[config.mk]
export PLATFORM = asap7
export DESIGN_NAME = fix_requant_stream
export DESIGN_NICKNAME = d
export VERILOG_FILES = /design/src/rtl/fix_requant_stream.sv
export SDC_FILE = /design/constraint.sdc
export NUM_CORES = 1
export LEC_CHECK = 0
export BUFFER_PORTS_ARGS = -buffer_cell BUFx2_ASAP7_75t_R
export CORE_MARGIN = 2.5
export CORE_UTILIZATION = 25
export CORNER = BC
export DETAILED_ROUTE_END_ITERATION = 10
export GPL_TIMING_DRIVEN = 0
export PLACE_DENSITY = 0.53
export SLEW_MARGIN = 0
export SYNTH_ARGS = -nofsm -noshare
export SYNTH_HDL_FRONTEND = slang
export SYNTH_SLANG_ARGS = --single-unit
[constraint.sdc]
# times in ps, capacitances in fF
create_clock -name clk -period 280 [get_ports clk]
set_input_delay 42 -clock clk [delete_from_list [all_inputs] [get_ports clk]]
set_output_delay 42 -clock clk [all_outputs]
set_load 1 [all_outputs]
[src/rtl/fix_requant_stream.sv]
// fix_requant_stream: two-stage streaming fixed-point requantiser (shift/round, then sat/wrap).
// Define REQUANT_STATS_EN to build the sticky overflow flag and overflow beat counter.
module fix_requant_stream #(
    parameter int IN_W   = 32,
    parameter int IN_FW  = 16,
    parameter int OUT_W  = 16,
    parameter int OUT_FW = 12,
    parameter int CH     = 2
) (
    input  logic                clk,
    input  logic                rst,
    input  logic [1:0]          rnd_mode,
    input  logic                sat_en,
    input  logic                in_valid,
    output logic                in_ready,
    input  logic [CH*IN_W-1:0]  in_data,
    output logic                out_valid,
    input  logic                out_ready,
    output logic [CH*OUT_W-1:0] out_data,
    output logic                ovf_flag,
    output logic [15:0]         ovf_cnt,
    input  logic                clr_cnt
);

    localparam int SH = IN_FW - OUT_FW;
    localparam int RS = (SH > 0) ? SH : 1;
    localparam int LS = (SH < 0) ? -SH : 0;
    localparam int RW = (SH > 0) ? IN_W + 1 : IN_W + LS;

    localparam logic [RW-1:0] P_HALF = {{(RW-1){1'b0}}, 1'b1} << (RS - 1);
    localparam logic [RW-1:0] P_HALF_M1 = P_HALF - {{(RW-1){1'b0}}, 1'b1};
    localparam logic [OUT_W-1:0] P_MAX = {1'b0, {(OUT_W-1){1'b1}}};
    localparam logic [OUT_W-1:0] P_MIN = {1'b1, {(OUT_W-1){1'b0}}};

    logic                w_adv;
    logic [CH*RW-1:0]    w_r;
    logic [CH*OUT_W-1:0] w_q;
    logic [CH-1:0]       w_ovf;

    logic                r_s1_v;
    logic                r_s1_sat;
    logic [CH*RW-1:0]    r_s1_r;
    logic                r_s2_v;
    logic [CH*OUT_W-1:0] r_s2_q;

    // Both stages move together; a stalled output freezes the whole pipe.
    assign w_adv     = !r_s2_v || out_ready;
    assign in_ready  = w_adv;
    assign out_valid = r_s2_v;
    assign out_data  = r_s2_q;

    for (genvar k = 0; k < CH; k++) begin : g_lane
        logic [IN_W-1:0]  w_x;
        logic [RW-1:0]    w_s1;
        logic [RW-OUT_W:0] w_top;

        assign w_x = in_data[k*IN_W +: IN_W];

        if (SH > 0) begin : g_rsh
            logic signed [RW-1:0] w_xe;
            logic signed [RW-1:0] w_bias;
            logic signed [RW-1:0] w_sum;

            assign w_xe = {w_x[IN_W-1], w_x};

            always_comb begin
                w_bias = '0;
                case (rnd_mode)
                    2'd1:    w_bias = P_HALF;
                    2'd2:    w_bias = P_HALF_M1 + {{(RW-1){1'b0}}, w_x[RS]};
                    default: w_bias = '0;
                endcase
            end

            assign w_sum = w_xe + w_bias;
            assign w_r[k*RW +: RW] = w_sum >>> RS;
        end else if (SH == 0) begin : g_pass
            assign w_r[k*RW +: RW] = w_x;
        end else begin : g_lsh
            assign w_r[k*RW +: RW] = {{LS{w_x[IN_W-1]}}, w_x} << LS;
        end

        // In range iff every bit from the output sign bit upward agrees.
        assign w_s1     = r_s1_r[k*RW +: RW];
        assign w_top    = w_s1[RW-1:OUT_W-1];
        assign w_ovf[k] = !((&w_top) || !(|w_top));

        assign w_q[k*OUT_W +: OUT_W] = (w_ovf[k] && r_s1_sat)
                                     ? (w_s1[RW-1] ? P_MIN : P_MAX)
                                     : w_s1[OUT_W-1:0];
    end

    always_ff @(posedge clk or posedge rst) begin
        if (rst) begin
            r_s1_v   <= 1'b0;
            r_s1_sat <= 1'b0;
            r_s1_r   <= '0;
            r_s2_v   <= 1'b0;
            r_s2_q   <= '0;
        end else if (w_adv) begin
            r_s1_v <= in_valid;
            r_s2_v <= r_s1_v;
            if (in_valid) begin
                r_s1_sat <= sat_en;
                r_s1_r   <= w_r;
            end
            if (r_s1_v) begin
                r_s2_q <= w_q;
            end
        end
    end

`ifdef REQUANT_STATS_EN
    logic        r_s2_ovf;
    logic        r_flag;
    logic [15:0] r_cnt;

    always_ff @(posedge clk or posedge rst) begin
        if (rst) begin
            r_s2_ovf <= 1'b0;
            r_flag   <= 1'b0;
            r_cnt    <= '0;
        end else begin
            if (w_adv) begin
                r_s2_ovf <= r_s1_v && (|w_ovf);
            end
            // Clear beats a same-cycle increment.
            if (clr_cnt) begin
                r_flag <= 1'b0;
                r_cnt  <= '0;
            end else if (r_s2_v && out_ready && r_s2_ovf) begin
                r_flag <= 1'b1;
                if (r_cnt != 16'hFFFF) begin
                    r_cnt <= r_cnt + 16'd1;
                end
            end
        end
    end

    assign ovf_flag = r_flag;
    assign ovf_cnt  = r_cnt;
`else
    logic w_unused;
    assign w_unused = clr_cnt;
    assign ovf_flag = 1'b0;
    assign ovf_cnt  = '0;
`endif

endmodule

* Yosys cells after proc, flatten, opt, wreduce, memory -nomap -nowiden *
Index checks and enable logic that the tools add are counted.
Widths: inputs -> output; s select.

word-level totals
  register bits after elaboration = 97
  latch bits = 0
  ROM bits = 0
  memory bits (writable) = 0
  output and inout bits = 51
  memories = 0
  logic and storage cells = 33

cells by class
  multiply operators = 0
  mux-type cells = 6
  shift-type cells = 0
  divide/modulo/power cells = 0
  magnitude comparators = 0
  $add $sub $neg = 4
  reduce and logical (&&, ||, !) cells = 16
  equality and inequality tests = 2
  bitwise gates (word level) = 0

operators with widths
  operator             number
  $add 32x5->33        2
  $mux 16              4
  $reduce_and 18->1    2
  $reduce_or 18->1     2
  $pmux 4 s2           2
  $add 3x1->4 const A  2
  $logic_not 1->1      5
  $reduce_and 2->1     2
  $logic_or 1x1->1     3
  $eq 2x1->1 const B   1
  $eq 2x2->1 const B   1
  $logic_and 1x1->1    2

* Depth between registers and ports, before layout *
  word-level depth = 6
  gate-level depth with buffers = 8
  mapped depth without buffers = 6

* Least setup slack after synthesis *
Ideal clock, no wire load.

  path type = input-to-reg
  from = in in_data[4]
  to = reg r_s1_r[14]
  path slack = 66.5 ps
  stages = 8
  library setup time = 14.7 ps
  data arrival time = 198.8 ps
  cell sequence = BUFx6f > AND4x1 > AND5x2 > AND2x4 > BUFx12f > AND3x1 > XOR2x2 > OA21x2

on the way
  word-level cells in the longest chain between the ends = 3

RTL lines
  what                  RTL line  RTL
  from (decl)           16        input logic [CH*IN_W-1:0] in_data,
  $add 3x1->4           70        2'd2: w_bias = P_HALF_M1 + {{(RW-1){1'b0}}, w_x[RS]};
  $pmux 4 s2            68        case (rnd_mode)
  $add 32x5->33 (*)     75        assign w_sum = w_xe + w_bias;
  to (signal assigned)  105       r_s1_r <= w_r;
  to (decl)             42        logic [CH*RW-1:0] r_s1_r;

Mark *: on every way between the ends. The rest lies on a longest branch, timed or not.
A chain may end at the register's enable or synchronous reset.

* Worst setup path in the final report *
  from = reg r_s1_r[32]
  to = reg r_s2_q[13], in the netlist out_data[13]

on the way
  word-level cells in the longest chain between the ends = 6
  elaborated cells on any way between the ends = 8
  those cells by class = mux (2); reduce/logical (6)

RTL lines
  what                  RTL line  RTL
  $reduce_or 18->1      86        assign w_ovf[k] = !((&w_top) || !(|w_top));
  $logic_not 1->1       86
  $logic_or 1x1->1      86
  $logic_not 1->1       86
  $logic_and 1x1->1     88        assign w_q[k*OUT_W +: OUT_W] = (w_ovf[k] && r_s1_sat)
  $mux 16 (*)           89        ? (w_s1[RW-1] ? P_MIN : P_MAX)
  to (signal assigned)  108       r_s2_q <= w_q;
  to (decl)             44        logic [CH*OUT_W-1:0] r_s2_q;

Marks and branches as above.

==> results.yml <==
worst_setup_path:
  crit_path_end_kind: "flip-flop"
  crit_chain: "OR4x1 -> OR4x1 -> OA211x2 -> BUFx2 -> OAI21x1 -> OA21x2"
  critical_path_depth: 6
  worstPathMaxFanout: 10
  crit_end: "out_data[13]"
  required_ps: 318
  crit_type: "reg -> reg"
  crit_arrival_ps: 271
  worst-path-buf-inv: 1
  r2r_slack_ps: 47
  slowest_stage: "DFFASRHQNx1"
  reg2regPathDepth: 6
  critical_path.most_common_cell: "OR4x1"
  startpoint_type: "flip-flop"
  max_stage_delay_ps: 62
  startpoint: "r_s1_r[32]"
  critPathTopFamily: "compound AO/OA/AOI/OAI gates"
  timing.rr.start: "r_s1_r[32]"
  r2r-end: "out_data[13]"
cells_and_area:
  layout_commonest_cell: "BUFx2"
  multi_input_area_um2: 40.8
  layout_common_cells: "BUFx2, DFFASRHQNx1, TIEHIx1"
  register_area_um2: 35.3
  drive_gt1_share_pct: 36.1
  final_nets: 852
  area_growth_pct: 22.6
  num_antenna_cells: 0
  final.fill_count: 1590
timing:
  hold_ws_ps: 4.90
  fin_crit_ps: 233
  period_share_pct: 83.3
  grt_setup_unrepaired: "false"
  drv_slew: 0
  hold_violations: 0
  worst_pin_slew_ps: 87.3
  fmax_mhz: 4290
  skew_ps: 4.11
  relSlewSlack_pct: 72.7
  setup_tns_ps: 0
  setup_violations: 0
floorplan:
  die_w_um: 23.1
  coreArea_um2: 320
  dieArea_um2: 532
  core.rowCount: 66
  die_h_um: 23.1
  initial_core_util_pct: 25.5
  io_pins: 123
routing:
  drt_iter0_markers: 117
  m4WireLength_um: 161
  wl_m2_um: 812
  vias_per_cell: 6.32
  wl_um: 2100
  dr.pass1.iters: 4
  highest-signal-layer: "M5"
  drc: 0
  ant_nets: 0
  drt-wirelength-per-cell_um: 2.29
  m3_wirelength_um: 905
  dr_total_vias: 5791
clock_network:
  cts_sinks: 93
  cts_max_path_buffers: 2
  cts_resized: 0
  cts_buffers: 9
  cts-hold-fix-buffers: 0
  cts_tree: "done"
  clkSlewWorstSetupHoldPaths_ps: 23
  cts_setup_buffers: 0
  worstSkewPairLatency_ps: 52
  clockRootBuffer: "BUFx4"
  htree_levels: 3
global_routing:
  grt_max_degree: 42
  grt_usage_pct: 4.81
  overflow: 0
  grt_pass1_wl_um: 3160
  first_global_vias: 5354
placement:
  numPortBuffers: 103
  gp_congestion: 0.529
  place_hpwl_um: 1740
logic_synthesis:
  synth_compound_area_share_pct: 20.9
  yosysSeqAreaShare_pct: 43.2
  yosysWarnings: 1
  synth-simple-area-share_pct: 20.4
  netlist_area_um2: 81.6
  synth_comb_area_leader: "compound AO/OA/AOI/OAI gates"
  synth_ff_type: "DFFASRHQNx1"
  netlist_instances: 556
  synth-xor-area-share_pct: 8.61
  synth_fa_ha_area_share_pct: 0
  async_flop_share_pct: 100
  synth.avg_cell_area_um2: 0.147
  yosysUniqueCellTypes: 37
  ys_seq_elements: 93
hold_path:
  hp-class: "in -> async"
pwr:
  p_per_area_nw_per_um2: 14800
  p_comb_share_pct: 34.6
  seqPwrFrac_pct: 46.0
  swShare_pct: 35.3
  power_switching_uw: 524
  irDropWorstVdd_mv: 2.90
  p_int_uw: 960
  power.leakage_uw: 0.0489
  p_clk_share_pct: 19.4
flow_run:
  drv_cap: 0
status:
  status: "complete, no violations"
## sequential cells by signal, indices dropped and copies added, names as in the netlist
name and cells:
out_data 32, r_s1_r 58, r_s1_v 1, out_valid 1
r_s1_sat 1
## per-stage QoR
step / area [µm²] / setup slack (ps) / util (%) / std cells / total power, µW
4_1_cts: 100 / 51.2 / 31.2 / 917 / 1500
6_report: 100 / 46.8 / 31.2 / 917 / 1480
2_1_floorplan: 86.4 / 66.5 / - / 664 / 1050
3_5_place_dp: 98.4 / 37.6 / 30.7 / 901 / 1220
5_1_grt: 100 / 41.6 / 31.2 / 917 / 1550
3_3_place_gp: 97.7 / 3.81 / 30.5 / 899 / 1220
## cell usage after synthesis, types with 2 or more instances
cell type    instances  area (µm²)
NOR2x1               6       0.525
XOR2x1               9        1.57
AND4x1              32        3.27
DFFASRHQNx1         93        35.3
OAI21x1             19        2.22
OR2x2                3       0.262
NAND2x1             47        4.11
INVx1               46        2.01
BUFx3                5       0.437
AOI21x1             31        3.62
AND5x1               9        1.05
OR4x1                7       0.714
OA21x2              60        6.12
OA211x2              7       0.816
AOI211x1             8        1.40
AO21x1              29        2.54
AND3x1              44        3.85
XOR2x2              32        5.13
OR3x1                9       0.787
XNOR2x2              2       0.321
AND2x2               7       0.612
BUFx2               36        2.62
## kinds of logic (layout without fill, tap and decap cells)
group	Yosys count	in the layout
flip-flops	93	93
AO/OA/AOI/OAI	156	156
XOR/XNOR	43	43
AND/OR/NAND/NOR	172	172
other	2	110
buffers and inverters	90	211
## layer usage
| layer | global-route usage [%] | vias to the layer above |
|---|---|---|
| M1 | - | 2247 |
| M2 | 9.95 | 3211 |
| M3 | 8.38 | 237 |
| M4 | 2.10 | 96 |
| M5 | 3.41 | 0 |
| M6 | 0 | 0 |
| M7 | 0 | - |
## power by group through the flow
stage               clock (µW)  sequential (µW)  combinational [µW]
global route               306              689                 552
floorplan                    0              691                 360
CTS                        292              683                 525
finish                     288              682                 513
detailed placement           0              697                 524
global placement             0              702                 517
## area by class of cell
| class | instances | area share, % |
|---|---|---|
| inverters | 47 | 2.08 |
| clock inverters | 6 | 0.757 |
| clock buffers | 10 | 0.990 |
| plain buffers | 43 | 3.47 |
| repair buffers | 105 | 8.14 |
| flip-flops and latches | 93 | 35.2 |
| tie cells | 110 | 4.81 |
| well taps | 132 | 3.84 |
| multi-input cells | 371 | 40.7 |
## worst min-delay path by stage
stage                   start           to  slack [ps]  depth (start not counted)
global placement    r_s1_r[1]    r_s1_r[1]          40                          1
floorplan           r_s1_r[1]    r_s1_r[1]          39                          1
global route              rst  out_data[1]           2                          2
CTS                       rst  out_data[4]           3                          2
finish                    rst  out_data[4]           5                          2
detailed placement  r_s1_r[1]    r_s1_r[1]          40                          1
(Power assumes the default switching activity.)
